Note: the PDK is modified. The flow below ran on ASAP7 with modified .lib files, in which the cells' delays, pin capacitances and power were randomly rescaled. The results are therefore not those of the original ASAP7. The other PDK files (.lef, .gds, wire RC) are unchanged.

`config.mk`:
```
export PLATFORM = asap7
export DESIGN_NAME = alu_serial
export DESIGN_NICKNAME = d
export VERILOG_FILES = /design/src/rtl/alu_serial.sv
export SDC_FILE = /design/constraint.sdc
export NUM_CORES = 1
export LEC_CHECK = 0
export BUFFER_PORTS_ARGS = -buffer_cell BUFx2_ASAP7_75t_R
export CORE_MARGIN = 1.2
export CORE_UTILIZATION = 40
export CORNER = WC
export DETAILED_ROUTE_END_ITERATION = 16
export SLEW_MARGIN = 20
export SYNTH_ARGS = -nofsm -noshare
export SYNTH_HDL_FRONTEND = slang
export SYNTH_SLANG_ARGS = --single-unit
export WC_NLDM_LIB_FILES = /design/modified/asap7sc7p5t_AO_RVT_SS_nldm_211120.lib /design/modified/asap7sc7p5t_INVBUF_RVT_SS_nldm_220122.lib /design/modified/asap7sc7p5t_OA_RVT_SS_nldm_211120.lib /design/modified/asap7sc7p5t_SIMPLE_RVT_SS_nldm_211120.lib /design/modified/asap7sc7p5t_SEQ_RVT_SS_nldm_220123.lib
```
`constraint.sdc`:
```
# times in ps, capacitances in fF
create_clock -name clk -period 1020 [get_ports clk]
set_clock_uncertainty 15 [all_clocks]
set_input_delay 51 -clock clk [delete_from_list [all_inputs] [get_ports clk]]
set_output_delay 51 -clock clk [all_outputs]
set_load 1 [all_outputs]
```
`src/rtl/alu_serial.sv`:
```
// Slice-serial ALU/shift unit: arithmetic/logic ops run SLICE bits per cycle, LSB first;
// shifts, SWAP and (with ALU_SERIAL_DAA_EN) DAA complete in a single RUN cycle.
module alu_serial #(
  parameter int WIDTH = 8,
  parameter int SLICE = 4
) (
  input  logic             clk,
  input  logic             rst,
  input  logic             start,
  input  logic [4:0]       op,
  input  logic [WIDTH-1:0] acc,
  input  logic [WIDTH-1:0] arg,
  input  logic [3:0]       f_in,
  output logic             busy,
  output logic             done,
  output logic [WIDTH-1:0] res,
  output logic [3:0]       f_out,
  output logic             illegal
);
  localparam int NSLICE = WIDTH / SLICE;
  localparam int KW     = (NSLICE > 1) ? $clog2(NSLICE) : 1;
  localparam int HSLICE = 3 / SLICE;  // slice holding bit 3 (half-carry source)
  localparam int HBIT   = 3 % SLICE;

  typedef enum logic [1:0] {IDLE, RUN, DONE} state_t;
  state_t state, state_nx;

  logic [KW-1:0]    k;
  logic             cy, h_r, ill_r;
  logic [WIDTH-1:0] a_r, b_r, wres;
  logic [3:0]       fin_r;
  logic [4:0]       op_r;

  logic             accept, last, sub, cin, c_rip, h_bit;
  logic [SLICE-1:0] sa, sb_raw, sb, s_sum, s_res;
  logic [WIDTH-1:0] w_nx, sh_res, fin_res;
  logic             sh_c, fin_ill;
  logic [3:0]       fin_f;
  logic [7:0]       d8, corr;
  logic             dc;

  assign accept = start && (state == IDLE || state == DONE);
  assign last   = (op_r >= 5'd8) || (k == KW'(NSLICE - 1));
  assign busy   = (state == RUN);
  assign done   = (state == DONE);
  assign illegal = done && ill_r;

  always_ff @(posedge clk) begin
    if (rst) state <= IDLE;
    else     state <= state_nx;
  end

  always_comb begin
    state_nx = state;
    case (state)
      IDLE:    if (start) state_nx = RUN;
      RUN:     if (last) state_nx = DONE;
      DONE:    state_nx = start ? RUN : IDLE;
      default: state_nx = IDLE;
    endcase
  end

  // One slice of the add/logic datapath plus the full-word single-cycle ops.
  always_comb begin
    sub    = (op_r == 5'd2) || (op_r == 5'd3) || (op_r == 5'd7);
    sa     = a_r[k*SLICE +: SLICE];
    sb_raw = b_r[k*SLICE +: SLICE];
    sb     = sub ? ~sb_raw : sb_raw;
    if (k != '0)            cin = cy;
    else if (op_r == 5'd1)  cin = fin_r[0];
    else if (op_r == 5'd3)  cin = ~fin_r[0];
    else                    cin = sub;
    c_rip = cin;
    h_bit = h_r;
    s_sum = '0;
    for (int i = 0; i < SLICE; i++) begin
      s_sum[i] = sa[i] ^ sb[i] ^ c_rip;
      c_rip    = (sa[i] & sb[i]) | (c_rip & (sa[i] ^ sb[i]));
      if (int'(k) == HSLICE && i == HBIT) h_bit = c_rip;
    end
    case (op_r)
      5'd4:    s_res = sa & sb_raw;
      5'd5:    s_res = sa ^ sb_raw;
      5'd6:    s_res = sa | sb_raw;
      default: s_res = s_sum;
    endcase
    w_nx = wres;
    w_nx[k*SLICE +: SLICE] = s_res;

    sh_res = a_r;
    sh_c   = 1'b0;
    case (op_r)
      5'd8:  begin sh_res = {a_r[WIDTH-2:0], a_r[WIDTH-1]}; sh_c = a_r[WIDTH-1]; end
      5'd9:  begin sh_res = {a_r[0], a_r[WIDTH-1:1]};       sh_c = a_r[0];       end
      5'd10: begin sh_res = {a_r[WIDTH-2:0], fin_r[0]};     sh_c = a_r[WIDTH-1]; end
      5'd11: begin sh_res = {fin_r[0], a_r[WIDTH-1:1]};     sh_c = a_r[0];       end
      5'd12: begin sh_res = {a_r[WIDTH-2:0], 1'b0};         sh_c = a_r[WIDTH-1]; end
      5'd13: begin sh_res = {a_r[WIDTH-1], a_r[WIDTH-1:1]}; sh_c = a_r[0];       end
      5'd14: sh_res = {a_r[WIDTH/2-1:0], a_r[WIDTH-1:WIDTH/2]};
      5'd15: begin sh_res = {1'b0, a_r[WIDTH-1:1]};         sh_c = a_r[0];       end
      default: ;
    endcase

    d8   = a_r[7:0];
    dc   = fin_r[0];
    corr = '0;

    fin_res = w_nx;
    fin_f   = '0;
    fin_ill = 1'b0;
    case (op_r)
      5'd0, 5'd1, 5'd2, 5'd3:
        fin_f = {(w_nx == '0), sub, sub ^ h_bit, sub ^ c_rip};
      5'd7: begin
        fin_res = a_r;
        fin_f   = {(w_nx == '0), 1'b1, ~h_bit, ~c_rip};
      end
      5'd4:       fin_f = {(w_nx == '0), 3'b010};
      5'd5, 5'd6: fin_f = {(w_nx == '0), 3'b000};
      5'd8, 5'd9, 5'd10, 5'd11, 5'd12, 5'd13, 5'd14, 5'd15: begin
        fin_res = sh_res;
        fin_f   = {(sh_res == '0), 2'b00, sh_c};
      end
`ifdef ALU_SERIAL_DAA_EN
      5'd16: begin
        if (!fin_r[2]) begin
          if (fin_r[0] || d8 > 8'h99) begin corr[6:5] = 2'b11; dc = 1'b1; end
          if (fin_r[1] || d8[3:0] > 4'h9) corr[2:1] = 2'b11;
          fin_res = a_r;
          fin_res[7:0] = d8 + corr;
        end else begin
          if (fin_r[0]) corr[6:5] = 2'b11;
          if (fin_r[1]) corr[2:1] = 2'b11;
          fin_res = a_r;
          fin_res[7:0] = d8 - corr;
        end
        fin_f = {(fin_res == '0), fin_r[2], 1'b0, dc};
      end
`endif
      default: begin
        fin_res = a_r;
        fin_f   = fin_r;
        fin_ill = 1'b1;
      end
    endcase
  end

  always_ff @(posedge clk) begin
    if (rst) begin
      k <= '0; cy <= 1'b0; h_r <= 1'b0; ill_r <= 1'b0;
      a_r <= '0; b_r <= '0; wres <= '0; fin_r <= '0; op_r <= '0;
      res <= '0; f_out <= '0;
    end else if (accept) begin
      a_r <= acc; b_r <= arg; fin_r <= f_in; op_r <= op;
      k <= '0; cy <= 1'b0; h_r <= 1'b0; wres <= '0;
    end else if (state == RUN) begin
      k    <= k + KW'(1);
      cy   <= c_rip;
      h_r  <= h_bit;
      wres <= w_nx;
      if (last) begin
        res   <= fin_res;
        f_out <= fin_f;
        ill_r <= fin_ill;
      end
    end
  end
endmodule

```
`asap7_excerpts/config.mk`:
```
# From asap7/config.mk (excerpt)
# A value set with ?= is a default, which the design's own settings replace.
export DONT_USE_CELLS          = *x1p*_ASAP7* *xp*_ASAP7*
export DONT_USE_CELLS          += SDF* ICG*
export MIN_ROUTING_LAYER       ?= M2
export MIN_CLK_ROUTING_LAYER   ?= M4
export MAX_ROUTING_LAYER       ?= M7
```
`asap7_excerpts/tech.lef`:
```
# From asap7/lef/asap7_tech_1x_201209.lef (excerpt)
LAYER M2
  TYPE ROUTING ;
  DIRECTION HORIZONTAL ;
  WIDTH 0.018 ;
  PITCH 0.045 0.036 ;
END M2
LAYER M3
  TYPE ROUTING ;
  DIRECTION VERTICAL ;
  PITCH 0.036 ;
  WIDTH 0.018 ;
END M3
LAYER M4
  TYPE ROUTING ;
  DIRECTION HORIZONTAL ;
  PITCH 0.048 ;
  WIDTH 0.024 ;
END M4
LAYER M5
  TYPE ROUTING ;
  DIRECTION VERTICAL ;
  PITCH 0.048 ;
  WIDTH 0.024 ;
END M5
LAYER M6
  TYPE ROUTING ;
  DIRECTION HORIZONTAL ;
  PITCH 0.064 ;
  WIDTH 0.032 ;
END M6
LAYER M7
  TYPE ROUTING ;
  DIRECTION VERTICAL ;
  PITCH 0.064 ;
  WIDTH 0.032 ;
  TYPE ROUTING ;
  DIRECTION VERTICAL ;
END M7
# From asap7/lef/asap7sc7p5t_28_R_1x_220121a.lef (excerpt)
SITE asap7sc7p5t
  CLASS CORE ;
  SIZE 0.054 BY 0.270 ;
END asap7sc7p5t
```
`asap7_excerpts/setRC.tcl`:
```
# From asap7/setRC.tcl (excerpt)
# kohm/um and fF/um, for estimates until the routed wires are extracted.
set_layer_rc -layer M2 -resistance 4.62311E-02 -capacitance 1.84542E-01
set_layer_rc -layer M3 -resistance 3.63251E-02 -capacitance 1.53955E-01
set_layer_rc -layer M4 -resistance 2.03083E-02 -capacitance 1.89434E-01
set_layer_rc -layer M5 -resistance 1.93005E-02 -capacitance 1.71593E-01
set_layer_rc -layer M6 -resistance 1.18619E-02 -capacitance 1.76146E-01
set_layer_rc -layer M7 -resistance 1.25311E-02 -capacitance 1.47030E-01
set_wire_rc -signal -resistance 3.23151E-02 -capacitance 1.73323E-01
set_wire_rc -clock -resistance 5.13971E-02 -capacitance 1.44549E-01
```
`asap7_excerpts/modified/cells.lib`:
```
/* modified .lib: these are not the original PDK's values */
/* An excerpt, not the whole library; the values are the modified ones that the flow read. Cells:
   for some kinds of gate, the type with the most total area after synthesis of the first run. It
   also covers part of the worst setup path after layout of the first run. Delay tables are given
   for some arcs of that path, cut to the rows and columns near its slews and loads. Of an arc's
   conditions, only those that set its delay on the path are kept. The other tables are samples, cut
   to their first index points. All files have the units and conditions of the first. Other cells,
   attributes and tables are omitted. */
/* /design/modified/asap7sc7p5t_AO_RVT_SS_nldm_211120.lib (modified) */
library (asap7sc7p5t_AO_RVT_SS_nldm_211120) {
  delay_model : table_lookup;
  capacitive_load_unit (1,ff);
  leakage_power_unit : "1pW";
  time_unit : "1ps";
  voltage_unit : "1V";
  nom_voltage : 0.63;
  lu_table_template (delay_template_7x7_x1) {
    variable_1 : input_net_transition;
    variable_2 : total_output_net_capacitance;
  }
  cell (AO21x1_ASAP7_75t_R) {
    area : 0.08748;
    leakage_power () {
      value : 1755.13;
    }
    pin (Y) {
      direction : output;
      function : "(A1 * A2) + (B)";
      max_capacitance : 46.08;
    }
    pin (A1) {
      direction : input;
      capacitance : 0.560812;
      rise_capacitance : 0.560812;
      fall_capacitance : 0.552695;
    }
    pin (A2) {
      direction : input;
      capacitance : 0.575795;
      rise_capacitance : 0.575535;
      fall_capacitance : 0.575795;
    }
    pin (B) {
      direction : input;
      capacitance : 0.576764;
      rise_capacitance : 0.572622;
      fall_capacitance : 0.576764;
    }
  }
  cell (AOI211x1_ASAP7_75t_R) {
    area : 0.17496;
    pin (Y) {
      direction : output;
      function : "(!A1 * !B * !C) + (!A2 * !B * !C)";
      max_capacitance : 46.08;
      timing () {
        related_pin : "A1";
        timing_sense : negative_unate;
        timing_type : combinational;
        cell_rise (delay_template_7x7_x1) {
          index_1 ("10, 20, 40, 80");
          index_2 ("0.72, 1.44, 2.88");
          values ( \
            "20.6113, 27.3368, 40.73", \
            "22.7792, 29.5468, 42.9481", \
            "26.1977, 33.3268, 46.7837", \
            "30.3543, 38.5694, 53.3036" \
          );
        }
      }
    }
    pin (A1) {
      direction : input;
      capacitance : 0.829197;
      rise_capacitance : 0.826366;
      fall_capacitance : 0.829197;
    }
    pin (A2) {
      direction : input;
      capacitance : 0.91872;
      rise_capacitance : 0.908363;
      fall_capacitance : 0.91872;
    }
    pin (B) {
      direction : input;
      capacitance : 0.893926;
      rise_capacitance : 0.884406;
      fall_capacitance : 0.893926;
    }
    pin (C) {
      direction : input;
      capacitance : 0.985806;
      rise_capacitance : 0.985806;
      fall_capacitance : 0.982698;
    }
  }
}
/* /design/modified/asap7sc7p5t_INVBUF_RVT_SS_nldm_220122.lib (modified) */
library (asap7sc7p5t_INVBUF_RVT_SS_nldm_211120) {
  lu_table_template (delay_template_7x7_x1) {
    variable_1 : input_net_transition;
    variable_2 : total_output_net_capacitance;
  }
  cell (BUFx2_ASAP7_75t_R) {
    area : 0.0729;
    leakage_power () {
      value : 2112.21;
    }
    pin (Y) {
      direction : output;
      function : "A";
      max_capacitance : 92.16;
      timing () {
        related_pin : "A";
        timing_sense : positive_unate;
        timing_type : combinational;
        cell_rise (delay_template_7x7_x1) {
          index_1 ("5, 10");
          index_2 ("1.44, 2.88");
          values ( \
            "22.4545, 27.3284", \
            "24.1999, 29.0956" \
          );
        }
      }
    }
    pin (A) {
      direction : input;
      capacitance : 0.471045;
      rise_capacitance : 0.471045;
      fall_capacitance : 0.470929;
    }
  }
  cell (INVx1_ASAP7_75t_R) {
    area : 0.04374;
    leakage_power () {
      value : 480.867;
    }
    pin (Y) {
      direction : output;
      function : "!A";
      max_capacitance : 46.08;
      timing () {
        related_pin : "A";
        timing_sense : negative_unate;
        timing_type : combinational;
        cell_fall (delay_template_7x7_x1) {
          index_1 ("40, 80, 160, 320");
          index_2 ("1.44, 2.88, 5.76");
          values ( \
            "24.7102, 33.5204, 48.1661", \
            "33.8676, 46.2292, 64.4112", \
            "46.0633, 63.097, 88.9058", \
            "62.4749, 86.408, 122.463" \
          );
        }
      }
    }
    pin (A) {
      direction : input;
      capacitance : 0.532465;
      rise_capacitance : 0.532465;
      fall_capacitance : 0.531863;
    }
  }
}
/* /design/modified/asap7sc7p5t_OA_RVT_SS_nldm_211120.lib (modified) */
library (asap7sc7p5t_OA_RVT_SS_nldm_211120) {
  lu_table_template (delay_template_7x7_x1) {
    variable_1 : input_net_transition;
    variable_2 : total_output_net_capacitance;
  }
  power_lut_template (power_template_7x7_x1) {
    variable_1 : input_transition_time;
    variable_2 : total_output_net_capacitance;
  }
  cell (OA211x2_ASAP7_75t_R) {
    area : 0.11664;
    leakage_power () {
      value : 2110.04;
    }
    pin (Y) {
      direction : output;
      function : "(A1 * B * C) + (A2 * B * C)";
      max_capacitance : 92.16;
      timing () {
        related_pin : "A1";
        timing_sense : positive_unate;
        timing_type : combinational;
        cell_fall (delay_template_7x7_x1) {
          index_1 ("80, 160, 320");
          index_2 ("2.88, 5.76, 11.52");
          values ( \
            "69.963, 79.4243, 94.9652", \
            "83.689, 93.6393, 109.768", \
            "103.709, 114.341, 131.387" \
          );
        }
      }
      internal_power () {
        related_pin : "C";
        when : "(!A1 * A2 * B)";
        rise_power (power_template_7x7_x1) {
          index_1 ("5, 10");
          index_2 ("1.44, 2.88");
          values ( \
            "0.108153, 0.110987", \
            "0.107644, 0.110487" \
          );
        }
      }
    }
    pin (A1) {
      direction : input;
      capacitance : 0.447993;
      rise_capacitance : 0.445553;
      fall_capacitance : 0.447993;
    }
    pin (A2) {
      direction : input;
      capacitance : 0.476589;
      rise_capacitance : 0.476589;
      fall_capacitance : 0.476143;
    }
    pin (B) {
      direction : input;
      capacitance : 0.361293;
      rise_capacitance : 0.361293;
      fall_capacitance : 0.356336;
    }
    pin (C) {
      direction : input;
      capacitance : 0.371404;
      rise_capacitance : 0.371404;
      fall_capacitance : 0.364586;
    }
  }
}
/* /design/modified/asap7sc7p5t_SIMPLE_RVT_SS_nldm_211120.lib (modified) */
library (asap7sc7p5t_SIMPLE_RVT_SS_nldm_211120) {
  lu_table_template (delay_template_7x7_x1) {
    variable_1 : input_net_transition;
    variable_2 : total_output_net_capacitance;
  }
  power_lut_template (power_template_7x7_x1) {
    variable_1 : input_transition_time;
    variable_2 : total_output_net_capacitance;
  }
  cell (AND2x2_ASAP7_75t_R) {
    area : 0.08748;
    leakage_power () {
      value : 2371.38;
    }
    pin (Y) {
      direction : output;
      function : "(A * B)";
      max_capacitance : 92.16;
    }
    pin (A) {
      direction : input;
      capacitance : 0.496721;
      rise_capacitance : 0.496721;
      fall_capacitance : 0.485241;
    }
    pin (B) {
      direction : input;
      capacitance : 0.544331;
      rise_capacitance : 0.543776;
      fall_capacitance : 0.544331;
    }
  }
  cell (AND3x1_ASAP7_75t_R) {
    area : 0.08748;
    pin (Y) {
      direction : output;
      function : "(A * B * C)";
      max_capacitance : 46.08;
      timing () {
        related_pin : "B";
        timing_sense : positive_unate;
        timing_type : combinational;
        cell_fall (delay_template_7x7_x1) {
          index_1 ("40, 80");
          index_2 ("0.72, 1.44, 2.88");
          values ( \
            "45.4307, 51.126, 61.2699", \
            "56.8681, 62.8249, 73.2881" \
          );
        }
      }
    }
    pin (A) {
      direction : input;
      capacitance : 0.609021;
      rise_capacitance : 0.607221;
      fall_capacitance : 0.609021;
    }
    pin (B) {
      direction : input;
      capacitance : 0.567358;
      rise_capacitance : 0.567358;
      fall_capacitance : 0.557202;
    }
    pin (C) {
      direction : input;
      capacitance : 0.566481;
      rise_capacitance : 0.566481;
      fall_capacitance : 0.554363;
    }
  }
  cell (FAx1_ASAP7_75t_R) {
    area : 0.20412;
    leakage_power () {
      value : 2155.55;
    }
    pin (CON) {
      direction : output;
      function : "(!A * !B) + (!A * !CI) + (!B * !CI)";
      max_capacitance : 46.08;
      timing () {
        related_pin : "B";
        timing_sense : negative_unate;
        timing_type : combinational;
        when : "(A * !CI)";
        cell_fall (delay_template_7x7_x1) {
          index_1 ("10, 20, 40");
          index_2 ("0.72, 1.44");
          values ( \
            "21.3016, 27.1431", \
            "24.1882, 30.0793", \
            "30.1317, 36.0985" \
          );
        }
      }
    }
    pin (SN) {
      direction : output;
      function : "(A * B * !CI) + (A * !B * CI) + (!A * B * CI) + (!A * !B * !CI)";
      max_capacitance : 46.08;
    }
    pin (A) {
      direction : input;
      capacitance : 1.59735;
      rise_capacitance : 1.59735;
      fall_capacitance : 1.59421;
    }
    pin (B) {
      direction : input;
      capacitance : 1.74778;
      rise_capacitance : 1.74681;
      fall_capacitance : 1.74778;
    }
    pin (CI) {
      direction : input;
      capacitance : 1.32629;
      rise_capacitance : 1.32192;
      fall_capacitance : 1.32629;
    }
  }
  cell (NAND2x1_ASAP7_75t_R) {
    area : 0.08748;
    leakage_power () {
      value : 642.537;
    }
    pin (Y) {
      direction : output;
      function : "(!A) + (!B)";
      max_capacitance : 46.08;
      timing () {
        related_pin : "A";
        timing_sense : negative_unate;
        timing_type : combinational;
        cell_rise (delay_template_7x7_x1) {
          index_1 ("5, 10, 20");
          index_2 ("0.72, 1.44, 2.88");
          values ( \
            "15.5491, 20.4795, 30.1325", \
            "17.257, 22.2298, 31.9229", \
            "20.9319, 25.8744, 35.5679" \
          );
        }
      }
      internal_power () {
        related_pin : "B";
        rise_power (power_template_7x7_x1) {
          index_1 ("5, 10");
          index_2 ("0.72, 1.44");
          values ( \
            "0.120771, 0.124548", \
            "0.11581, 0.12054" \
          );
        }
      }
    }
    pin (A) {
      direction : input;
      capacitance : 1.13763;
      rise_capacitance : 1.13763;
      fall_capacitance : 1.09768;
    }
    pin (B) {
      direction : input;
      capacitance : 1.13707;
      rise_capacitance : 1.13695;
      fall_capacitance : 1.13707;
    }
  }
  cell (NOR2x1_ASAP7_75t_R) {
    area : 0.08748;
    leakage_power () {
      value : 1095.55;
    }
    pin (Y) {
      direction : output;
      function : "(!A * !B)";
      max_capacitance : 46.08;
      timing () {
        related_pin : "A";
        timing_sense : negative_unate;
        timing_type : combinational;
        cell_rise (delay_template_7x7_x1) {
          index_1 ("5, 10");
          index_2 ("0.72, 1.44");
          values ( \
            "18.9648, 25.2889", \
            "21.1844, 27.5555" \
          );
        }
      }
    }
    pin (A) {
      direction : input;
      capacitance : 0.761566;
      rise_capacitance : 0.739605;
      fall_capacitance : 0.761566;
    }
    pin (B) {
      direction : input;
      capacitance : 0.77408;
      rise_capacitance : 0.77408;
      fall_capacitance : 0.772684;
    }
  }
  cell (OR3x1_ASAP7_75t_R) {
    area : 0.08748;
    leakage_power () {
      value : 889.288;
    }
    pin (Y) {
      direction : output;
      function : "(A) + (B) + (C)";
      max_capacitance : 46.08;
    }
    pin (A) {
      direction : input;
      capacitance : 0.549179;
      rise_capacitance : 0.549179;
      fall_capacitance : 0.548439;
    }
    pin (B) {
      direction : input;
      capacitance : 0.510903;
      rise_capacitance : 0.504309;
      fall_capacitance : 0.510903;
    }
    pin (C) {
      direction : input;
      capacitance : 0.511424;
      rise_capacitance : 0.50249;
      fall_capacitance : 0.511424;
    }
  }
  cell (OR4x1_ASAP7_75t_R) {
    area : 0.10206;
    pin (Y) {
      direction : output;
      function : "(A) + (B) + (C) + (D)";
      max_capacitance : 46.08;
      timing () {
        related_pin : "D";
        timing_sense : positive_unate;
        timing_type : combinational;
        cell_fall (delay_template_7x7_x1) {
          index_1 ("10, 20, 40, 80");
          index_2 ("0.72, 1.44, 2.88");
          values ( \
            "82.8114, 91.8343, 106.275", \
            "85.3781, 94.4127, 108.849", \
            "89.9353, 98.9805, 113.405", \
            "97.7747, 106.935, 121.412" \
          );
        }
      }
    }
    pin (A) {
      direction : input;
      capacitance : 0.553988;
      rise_capacitance : 0.553988;
      fall_capacitance : 0.55117;
    }
    pin (B) {
      direction : input;
      capacitance : 0.50988;
      rise_capacitance : 0.503481;
      fall_capacitance : 0.50988;
    }
    pin (C) {
      direction : input;
      capacitance : 0.505853;
      rise_capacitance : 0.497947;
      fall_capacitance : 0.505853;
    }
    pin (D) {
      direction : input;
      capacitance : 0.524946;
      rise_capacitance : 0.515291;
      fall_capacitance : 0.524946;
    }
  }
  cell (XNOR2x2_ASAP7_75t_R) {
    area : 0.16038;
    leakage_power () {
      value : 1967.98;
    }
    pin (Y) {
      direction : output;
      function : "(A * B) + (!A * !B)";
      max_capacitance : 92.16;
    }
    pin (A) {
      direction : input;
      capacitance : 0.965344;
      rise_capacitance : 0.964473;
      fall_capacitance : 0.965344;
    }
    pin (B) {
      direction : input;
      capacitance : 0.918906;
      rise_capacitance : 0.918906;
      fall_capacitance : 0.827803;
    }
  }
  cell (XOR2x2_ASAP7_75t_R) {
    area : 0.16038;
    pin (Y) {
      direction : output;
      function : "(A * !B) + (!A * B)";
      max_capacitance : 92.16;
      timing () {
        related_pin : "A";
        timing_sense : negative_unate;
        timing_type : combinational;
        when : "B";
        cell_rise (delay_template_7x7_x1) {
          index_1 ("40, 80, 160");
          index_2 ("1.44, 2.88");
          values ( \
            "48.679, 53.648", \
            "56.1005, 61.0658", \
            "66.4539, 71.4261" \
          );
        }
      }
    }
    pin (A) {
      direction : input;
      capacitance : 0.906563;
      rise_capacitance : 0.838352;
      fall_capacitance : 0.906563;
    }
    pin (B) {
      direction : input;
      capacitance : 0.964237;
      rise_capacitance : 0.964237;
      fall_capacitance : 0.955673;
    }
  }
}
/* /design/modified/asap7sc7p5t_SEQ_RVT_SS_nldm_220123.lib (modified) */
library (asap7sc7p5t_SEQ_RVT_SS_nldm_220123) {
  lu_table_template (delay_template_7x7) {
    variable_1 : input_net_transition;
    variable_2 : total_output_net_capacitance;
  }
  power_lut_template (passive_power_template_7x1) {
    variable_1 : input_transition_time;
  }
  cell (DFFHQNx1_ASAP7_75t_R) {
    area : 0.2916;
    leakage_power () {
      value : 3274.17;
    }
    pin (QN) {
      direction : output;
      function : "IQN";
      max_capacitance : 46.08;
      timing () {
        related_pin : "CLK";
        timing_sense : non_unate;
        timing_type : rising_edge;
        cell_rise (delay_template_7x7) {
          index_1 ("20, 40");
          index_2 ("5.76, 11.52");
          values ( \
            "130.674, 173.608", \
            "138.352, 181.29" \
          );
        }
      }
    }
    pin (CLK) {
      direction : input;
      capacitance : 0.442172;
      rise_capacitance : 0.442101;
      fall_capacitance : 0.442172;
      internal_power () {
        when : "(!D * !QN)";
        fall_power (passive_power_template_7x1) {
          index_1 ("5, 10");
          values ( \
            "0.347503, 0.345883" \
          );
        }
      }
    }
    pin (D) {
      direction : input;
      capacitance : 0.519479;
      rise_capacitance : 0.519479;
      fall_capacitance : 0.51347;
    }
    ff (IQN,IQNN) {
      clocked_on : "CLK";
      next_state : "!D";
    }
  }
}
```
(results with the modified .lib)
## The excerpt's cells in the synthesized netlist of the first run

Cells by type:

| library cell | number | total area (µm²) |
|---|---|---|
| DFFHQNx1 | 51 | 14.872 |
| OA211x2 | 50 | 5.832 |
| NAND2x1 | 56 | 4.899 |
| BUFx2 | 60 | 4.374 |
| AO21x1 | 23 | 2.012 |
| INVx1 | 38 | 1.662 |
| OR3x1 | 15 | 1.312 |
| AND2x2 | 13 | 1.137 |
| NOR2x1 | 12 | 1.050 |
| FAx1 | 4 | 0.816 |
| XNOR2x2 | 5 | 0.802 |
| AOI211x1 | 3 | 0.525 |
| OR4x1 | 5 | 0.510 |
| AND3x1 | 4 | 0.350 |
| XOR2x2 | 2 | 0.321 |
| types not in the excerpt (20) | 59 | 7.742 |
| all cells | 400 | 48.216 |

## Cell delays on the worst setup path of the routed design of the first run

Loads are pin plus wire capacitance. Wire resistance can move a delay away from a plain table lookup.

- Kind: flip-flop to flip-flop
- Launch clock arrival: 75.8 ps

Arcs:

| library cell | timing arc | transitions | input wire delay (ps) | slew at the input (ps) | load capacitance (fF) | arc delay (ps) |
|---|---|---|---|---|---|---|
| DFFHQNx1 | CLK -> QN | rise -> rise | 0.0 | 39.0 | 7.09 | 147.6 |
| INVx1 | A -> Y | rise -> fall | 0.6 | 134.2 | 5.29 | 77.0 |
| OA211x2 | A1 -> Y | fall -> fall | 0.3 | 89.8 | 7.12 | 84.1 |
| XOR2x2 | A -> Y | fall -> rise | 1.9 | 53.2 | 1.97 | 52.9 |
| FAx1 | B -> CON | rise -> fall | 0.2 | 20.1 | 1.42 | 29.9 |
| FAx1 | CI -> CON | fall -> rise | 0.1 | 44.0 | 0.57 | 33.2 |
| INVx1 | A -> Y | rise -> fall | 0.0 | 49.6 | 1.48 | 27.1 |
| FAx1 | CI -> CON | fall -> rise | 0.1 | 28.4 | 1.88 | 44.3 |
| FAx1 | B -> SN | rise -> fall | 0.1 | 74.2 | 1.12 | 79.5 |
| AND3x1 | B -> Y | fall -> fall | 0.1 | 53.7 | 0.62 | 48.5 |
| AO221x1 | C -> Y | fall -> fall | 0.1 | 20.5 | 2.25 | 57.5 |
| OR5x1 | B -> Y | fall -> fall | 0.1 | 34.4 | 0.76 | 98.8 |
| OR4x1 | D -> Y | fall -> fall | 0.1 | 37.3 | 0.96 | 92.3 |
| AOI211x1 | A1 -> Y | fall -> rise | 0.1 | 35.2 | 0.59 | 24.1 |

- Data arrival time: 976.3 ps
- Data required time: 1058.5 ps
- Slack: 82.2 ps

(results with the modified .lib)
==> results_tabular.tex, run 1 <==
\begin{tabular}{lr}
\hline
Metric & Value \\
\hline
\multicolumn{2}{l}{\textbf{Clock network}} \\
Clk Latency, worst-skew pair & between 70 and 80 ps \\
CTS tree & built \\
Clock root cell & BUFx4 \\
Clock transition at the registers of the reported paths & between 40 and 50 ps \\
Number of gates resized after CTS & 0 \\
H-tree lvl count & 2 \\
Clk sink count & 51 \\
Number of buffers added to fix hold violations after cts & 25 \\
Setup Fix Bufs, Post-CTS & 0 \\
Clk buf depth & 2 \\
Number of buffers inserted during clock tree synthesis & 5 \\
\multicolumn{2}{l}{\textbf{STA}} \\
Sum Neg Setup Slack & 0 ps \\
Total count of hold-check failures in the final report & 0 \\
Worst Max-Slew Pin Slew & roughly 230 ps \\
Top achievable clock speed & roughly 1100 MHz \\
Unrepaired setup endpoints after global routing & false \\
Time the final worst path needs with I/O delays and setup & around 940 ps \\
Final critical-path share of the clock period & between 90\% and 100\% \\
Final worst-path setup slack & $\sim$82 ps \\
Setup violation total in the final timing report & 0 \\
Count of pins over their slew limit & 0 \\
Worst rel slew slack & between 20 and 30\% \\
\multicolumn{2}{l}{\textbf{Cells and area}} \\
Register cell area after layout & 14.9 um2 \\
N\_diodes & 0 \\
Nets@finish & 454 \\
Proportion of layout cells with a drive suffix above 1 & $\sim$43\% \\
Filler Cells Inserted & between 600 and 700 \\
Synthesis-to-layout area growth & 10.6\% \\
Multi-input logic area & $\sim$27 um2 \\
Final design utilization & between 40\% and 50\% \\
Non-filler cells, final & between 500 and 600 \\
\multicolumn{2}{l}{\textbf{Global route}} \\
Largest net degree at the start of global routing & between 50 and 60 \\
Residual overflow from global routing & 0 \\
Via count of the first global-routing pass & approximately 3.2k \\
Wire length of the first global-routing pass & between 1500 and 2000 um \\
Overall Global Routing Usage & 6.54\% \\
\multicolumn{2}{l}{\textbf{Route}} \\
WL/cell & approximately 2 um \\
DRC violation total after the first TritonRoute iteration & between 100 and 150 \\
Remaining antenna violation count & 0 \\
Via-to-Cell Ratio & roughly 7.0 \\
Detailed Route WL & 979 um \\
DRC violation count after routing & 0 \\
Via Count & about 3.5k \\
Drt pass-1 iters & 4 \\
\multicolumn{2}{l}{\textbf{Placement}} \\
Minimum setup slack after placement & roughly 89 ps \\
Post-detailed-placement half-perimeter wirelength & roughly 740 um \\
Inst Count DP & 468 \\
Number of I/O port buffers & 42 \\
Global placer's final weighted congestion & 0.581 \\
\multicolumn{2}{l}{\textbf{Power and ir drop}} \\
Power dissipated by switching net loads & 0.0441 mW \\
Combinational share of power & 37.5\% \\
Total internal power & 0.0723 mW \\
Sequential share of power & roughly 38\% \\
Clock network fraction of design power & around a quarter \\
Static Leak & about 600 nW \\
Switching share of total power & between 30\% and 40\% \\
Total power density per cell area & around 2200 nW/um2 \\
Maximum VDD drop & roughly 940 uV \\
\multicolumn{2}{l}{\textbf{Floorplanning}} \\
Top-level port count & 43 \\
Count of standard-cell rows & 40 \\
Die outline width & 13.4 um \\
Initial core utilization & 40.9\% \\
Core area & 118 um2 \\
Die Y-Extent & 13.4 um \\
Die Outline Area & 179 um2 \\
\multicolumn{2}{l}{\textbf{Logic synthesis}} \\
Number of synthesis warnings & 1 \\
Largest area contributor in the synthesized netlist & DFFHQNx1 \\
Area contributors post-synth & DFFHQNx1 31\%, OA211x2 12\%, NAND2x1 10\% \\
Unique cell type count in the Yosys netlist & 35 \\
Most repeated cell in the gate-level netlist after synthesis & BUFx2 \\
Share of the synthesized area in the top cell type & 30.8\% \\
Syn Std Cell Area & a little under 50 um2 \\
Synth Instances & 400 \\
Number of synthesized register bits & 51 \\
Leading post-synthesis cells by instance count & 60 x BUFx2, 56 x NAND2x1, 51 x DFFHQNx1, 50 x OA211x2, 38 x INVx1 \\
Number of nets produced by synthesis & $\sim$430 \\
Sequential fraction of the synthesis area & roughly 31\% \\
Mean instance size in the synthesized netlist & about 0.12 um2 \\
Synth Flop Type & DFFHQNx1 \\
Async set or reset register ratio after synthesis & 0\% \\
\multicolumn{2}{l}{\textbf{Critical path}} \\
Crit start category & register \\
Arrival time at the worst endpoint & 976 ps \\
Register-to-Register Setup Slack & approximately 80 ps \\
Critical Setup Path Class & register to register \\
Max Fanout on Critical Path & 9 \\
WP data required & 1059 ps \\
Category of the worst setup path capture point & register \\
\multicolumn{2}{l}{\textbf{Worst hold path}} \\
Path class of the lowest-slack min-delay path & input port to register \\
\multicolumn{2}{l}{\textbf{Flow run}} \\
Number of maximum-capacitance constraint violations & 0 \\
\multicolumn{2}{l}{\textbf{Status}} \\
Status & complete, no violations \\
\hline
\end{tabular}
==> path summary, 6_finish.rpt <==
check	from	to	cells past startpoint
worst min register to register	res[3]	res[3]	1
worst max register to register	op_r[0]	f_out[3]	13
worst max-delay path	op_r[0]	f_out[3]	13
worst min-delay path	rst	f_out[3]	2
==> placed cells by master, fill, tap and decap left out, drive strengths merged, types with 3 or more instances in the layout <==
| cell type | n |
|---|---|
| OA21 | 13 |
| AND2 | 14 |
| AO21 | 23 |
| NAND2 | 56 |
| DFFHQN | 51 |
| OAI21 | 3 |
| BUF | 87 |
| AOI22 | 4 |
| NOR2 | 12 |
| AO221 | 5 |
| OR4 | 5 |
| XNOR2 | 5 |
| AO32 | 4 |
| AND3 | 4 |
| OR3 | 15 |
| AOI21 | 5 |
| OA211 | 50 |
| AOI221 | 4 |
| INV | 40 |
| AOI211 | 3 |
| FA | 4 |
| OA222 | 5 |
==> power by group through the flow <==
stage	registers (mW)	clock network [mW]	logic, mW
final	0.0442	0.0288	0.0439
after floorplan	0.0442	0	0.0393
after global routing	0.0446	0.0305	0.0466
after detailed placement	0.0458	0	0.0423
after global placement	0.0458	0	0.0421
after CTS	0.0443	0.0292	0.0435
==> metrics by stage <==
stage	power, mW	hold slack [ps]	instance area [um2]
after floorplan	0.0835	48.6	48.2
after global placement	0.0878	85.1	49.5
after detailed placement	0.0880	86.4	49.7
after CTS	0.117	0.587	52.7
after global routing	0.122	3.10	53.3
final	0.117	0.701	53.3
==> registers in the layout, indices dropped and copies added (netlist names) <==
signal,flops
a_r,8
b_r,8
res,8
wres,8
op_r,5
f_out,4
fin_r,4
state,2
cy,1
h_r,1
ill_r,1
k,1
==> cell type report <==
class	count	area share, %
clock buffer	7	2.00
inverter	39	3.23
timing repair buffer	80	12.3
clock inverter	1	0.191
tap	80	4.38
multi-input combinational	245	50.0
sequential	51	27.9
==> critical path: stages (launching register included) <==
cell	delay, ps
DFFHQNx1	148
INVx1	77
OA211x2	84
XOR2x2	53
FAx1	30
FAx1	33
INVx1	27
FAx1	44
FAx1	80
AND3x1	49
AO221x1	57
OR5x1	99
OR4x1	92
AOI211x1	24
==> logic make-up (layout without fill, tap and decap cells) <==
logic type	after synthesis	in the layout	share of synthesized area (%)
adder cells (fa/ha/maj)	4	4	1.69
flip-flops	51	51	30.8
AND/OR/NAND/NOR	110	110	20.4
AO/OA/AOI/OAI	124	124	30.8
XOR/XNOR	7	7	2.33
buffers and inverters	104	127	13.8
==> per-layer routing <==
| metal | track usage [%] | wire length [um] | up-vias |
|---|---|---|---|
| M1 | - | - | 1397 |
| M2 | 16.3 | 423 | 1914 |
| M3 | 12.2 | 452 | 173 |
| M4 | 1.97 | 80 | 25 |
| M5 | 1.48 | 23 | 0 |
| M6 | 0 | 0 | 0 |
| M7 | 0 | 0 | - |
No activity file was read; power rests on OpenSTA's default activity.
==> run 2: changes to the inputs <==
--- a/config.mk
+++ b/config.mk
@@ -6,9 +6,11 @@
 export NUM_CORES = 1
 export LEC_CHECK = 0
 export BUFFER_PORTS_ARGS = -buffer_cell BUFx2_ASAP7_75t_R
+export CORE_ASPECT_RATIO = 2
 export CORE_MARGIN = 1.2
 export CORE_UTILIZATION = 40
 export CORNER = WC
+export CTS_CLUSTER_SIZE = 14
 export DETAILED_ROUTE_END_ITERATION = 16
 export SLEW_MARGIN = 20
 export SYNTH_ARGS = -nofsm -noshare
(results with the modified .lib)
==> results_tabular.tex, run 2 (same netlist as run 1, synthesis figures left out) <==
\begin{tabular}{lr}
\hline
Metric & Value \\
\hline
\multicolumn{2}{l}{\textbf{STA}} \\
Total count of hold-check failures in the final report & 0 (unchanged) \\
Sum Neg Setup Slack & 0 ps (unchanged) \\
Worst Max-Slew Pin Slew & 235 ps (+7.31 ps) \\
Worst rel slew slack & 26.5\% (-2.3 points) \\
Final worst-path setup slack & 85.0 ps (+2.78 ps) \\
Top achievable clock speed & 1070 MHz (+0.30\%) \\
Count of pins over their slew limit & 0 (unchanged) \\
Setup violation total in the final timing report & 0 (unchanged) \\
Final critical-path share of the clock period & 91.7\% (-0.27 points) \\
Time the final worst path needs with I/O delays and setup & 935 ps (-2.78 ps) \\
Unrepaired setup endpoints after global routing & false \\
\multicolumn{2}{l}{\textbf{Placement}} \\
Minimum setup slack after placement & 91.7 ps (+2.76 ps) \\
Post-detailed-placement half-perimeter wirelength & 827 um (+11\%) \\
Post-detailed-placement cell area & 50.4 um2 (+1.4\%) \\
Global placer's final weighted congestion & 0.528 (-9.1\%) \\
Number of I/O port buffers & 42 (unchanged) \\
\multicolumn{2}{l}{\textbf{Critical path}} \\
WP data required & 1061 ps (+3 ps) \\
Worst r2r src & op\_r[0] \\
Worst Setup SP & op\_r[0] \\
Category of the worst setup path capture point & register \\
Crit path max-delay cell type & DFFHQNx1 \\
Reg2reg path depth & 13 (unchanged) \\
Cell repeated most along the worst path & FAx1 \\
Crit start category & register \\
Reg-to-reg critical path endpoint & f\_out[3] \\
CP endpoint & f\_out[3] \\
Ordered cell list for the critical path & INVx1 -> OA211x2 -> XOR2x2 -> FAx1 -> FAx1 -> INVx1 -> FAx1 -> FAx1 -> AND3x1 -> AO221x1 -> OR5x1 -> OR4x1 -> AOI211x1 \\
Critical Setup Path Class & register to register \\
Crit path largest cell delay & 148 ps (about the same) \\
Arrival time at the worst endpoint & 976 ps (about the same) \\
Register-to-Register Setup Slack & 85 ps (+3 ps) \\
Max Fanout on Critical Path & 9 (unchanged) \\
\multicolumn{2}{l}{\textbf{Clock network}} \\
Clk Latency, worst-skew pair & 79 ps (about the same) \\
Clock root cell & BUFx4 \\
Clk sink count & 51 (unchanged) \\
H-tree lvl count & 2 (unchanged) \\
Setup Fix Bufs, Post-CTS & 0 (unchanged) \\
Number of buffers inserted during clock tree synthesis & 5 (unchanged) \\
Clk buf depth & 2 (unchanged) \\
Clock transition at the registers of the reported paths & 43 ps (about the same) \\
CTS tree & built \\
\multicolumn{2}{l}{\textbf{Flow run}} \\
Number of maximum-capacitance constraint violations & 0 (unchanged) \\
\multicolumn{2}{l}{\textbf{Global route}} \\
Residual overflow from global routing & 0 (unchanged) \\
Largest net degree at the start of global routing & 49 (-5.8\%) \\
Wire length of the first global-routing pass & 1610 um (+4.5\%) \\
Overall Global Routing Usage & 6.95\% (+0.41 points) \\
Via count of the first global-routing pass & 3,283 (+3.2\%) \\
\multicolumn{2}{l}{\textbf{Cells and area}} \\
Commonest non-fill, non-tap cells in the layout & 68 x BUFx2, 56 x NAND2x1, 50 x OA211x2, 50 x DFFHQNx1, 38 x INVx1 \\
Register cell area after layout & 14.9 um2 (unchanged) \\
Filler Cells Inserted & 653 (+7.0\%) \\
Proportion of layout cells with a drive suffix above 1 & 42.9\% (-0.41 points) \\
Final design utilization & 46.0\% (+0.72 points) \\
Commonest non-fill, non-tap cell in the layout & BUFx2 \\
Synthesis-to-layout area growth & 10.6\% (about the same) \\
Post-route cell area & 53.3 um2 (about the same) \\
Nets@finish & 451 (-0.66\%) \\
N\_diodes & 0 (unchanged) \\
Multi-input logic area & 26.7 um2 (unchanged) \\
\multicolumn{2}{l}{\textbf{Route}} \\
DRC violation count after routing & 0 (unchanged) \\
Detailed Route WL & 1040 um (+6.5\%) \\
Drt pass-1 iters & 2 (-2) \\
WL/cell & 1.96 um (+0.73\%) \\
DRC violation total after the first TritonRoute iteration & 60 (-57\%) \\
Via Count & 3,462 (-1.3\%) \\
Remaining antenna violation count & 0 (unchanged) \\
Via-to-Cell Ratio & 6.51 (-6.7\%) \\
\multicolumn{2}{l}{\textbf{Power and ir drop}} \\
Clock network fraction of design power & 21.1\% (-3.5 points) \\
Static Leak & 572 nW (-4.7\%) \\
Combinational share of power & 39.0\% (+1.5 points) \\
Total internal power & 0.0655 mW (-9.4\%) \\
Power dissipated by switching net loads & 0.0456 mW (+3.5\%) \\
Sequential share of power & 39.9\% (+2.1 points) \\
Switching share of total power & 40.8\% (+3.2 points) \\
Maximum VDD drop & 692 uV (-26\%) \\
Total power density per cell area & 2100 nW/um2 (-4.5\%) \\
\multicolumn{2}{l}{\textbf{Floorplanning}} \\
Count of standard-cell rows & 56 (+40\%) \\
Top-level port count & 43 (unchanged) \\
Die Outline Area & 182 um2 (+1.8\%) \\
Die outline width & 10.2 um (-24\%) \\
Initial core utilization & 41.6\% (+0.66 points) \\
Core area & 116 um2 (-1.6\%) \\
Die Y-Extent & 17.9 um (+34\%) \\
\multicolumn{2}{l}{\textbf{Worst hold path}} \\
Path class of the lowest-slack min-delay path & input port to register \\
\multicolumn{2}{l}{\textbf{Status}} \\
Status & complete, no violations \\
\hline
\end{tabular}
==> run 2: changes by cell type in the layout (fill, tap and decap cells not counted) <==
cell,previous run,this run
BUFx24,1,0
CKINVDCx5p33,0,1
INVx4,0,1
BUFx16f,2,0
BUFx4f,3,0
BUFx2,67,68
==> run 2: layout make-up <==
class,count,area share (%)
timing repair buffer,77,10.8
inverter,39,3.23
clock inverter,3,0.957
sequential,51,27.9
tap,112,6.13
multi-input combinational,245,50.0
clock buffer,5,0.957
==> run 2: worst min-delay path by stage <==
stage	slack, ps	start	end	depth (start not counted)
after floorplan	49	rst	res[1]	2
after global placement	85	res[4]	res[4]	1
after detailed placement	83	res[4]	res[4]	1
after CTS	15	op[3]	op_r[3]	3
after global routing	13	arg[7]	b_r[7]	3
final	17	acc[1]	a_r[1]	3
==> run 2: power groups by stage <==
stage | combinational, mW | clock (mW) | sequential [mW]
final | 0.0436 | 0.0236 | 0.0445
after floorplan | 0.0393 | 0 | 0.0442
after global routing | 0.0458 | 0.0251 | 0.0448
after global placement | 0.0423 | 0 | 0.0461
after CTS | 0.0437 | 0.0240 | 0.0446
after detailed placement | 0.0424 | 0 | 0.0461
==> run 2: what timing repair did <==
item | in CTS | in global routing
hold endpoints to repair | 27 | 0
resized for setup | 0 | 0
hold buffers | 26 | 0
==> run 2: worst max-delay path, delay by kind of cell, from the launching register on <==
family / cells / cell delay, ps
simple gates: 3 / 236
xor+xnor: 1 / 52
compound gates: 3 / 165
buf+inv: 2 / 109
flops: 1 / 148
fa+ha+maj: 4 / 186
==> run 2: layer usage <==
| metal | GRT usage [%] | routed length [um] | vias to the layer above |
|---|---|---|---|
| M7 | 0 | 0 | - |
| M6 | 0 | 0 | 0 |
| M5 | 2.18 | 33 | 0 |
| M4 | 1.30 | 49 | 29 |
| M3 | 16.8 | 620 | 168 |
| M2 | 12.8 | 340 | 1874 |
| M1 | - | - | 1391 |
==> run 2: per-stage QoR <==
step,hold WS (ps),power (mW),cells
floorplan,48.6,0.0835,400
global placement,85.0,0.0883,498
detailed placement,82.9,0.0885,498
CTS,15.3,0.112,532
global route,12.6,0.116,532
finish,16.9,0.112,532
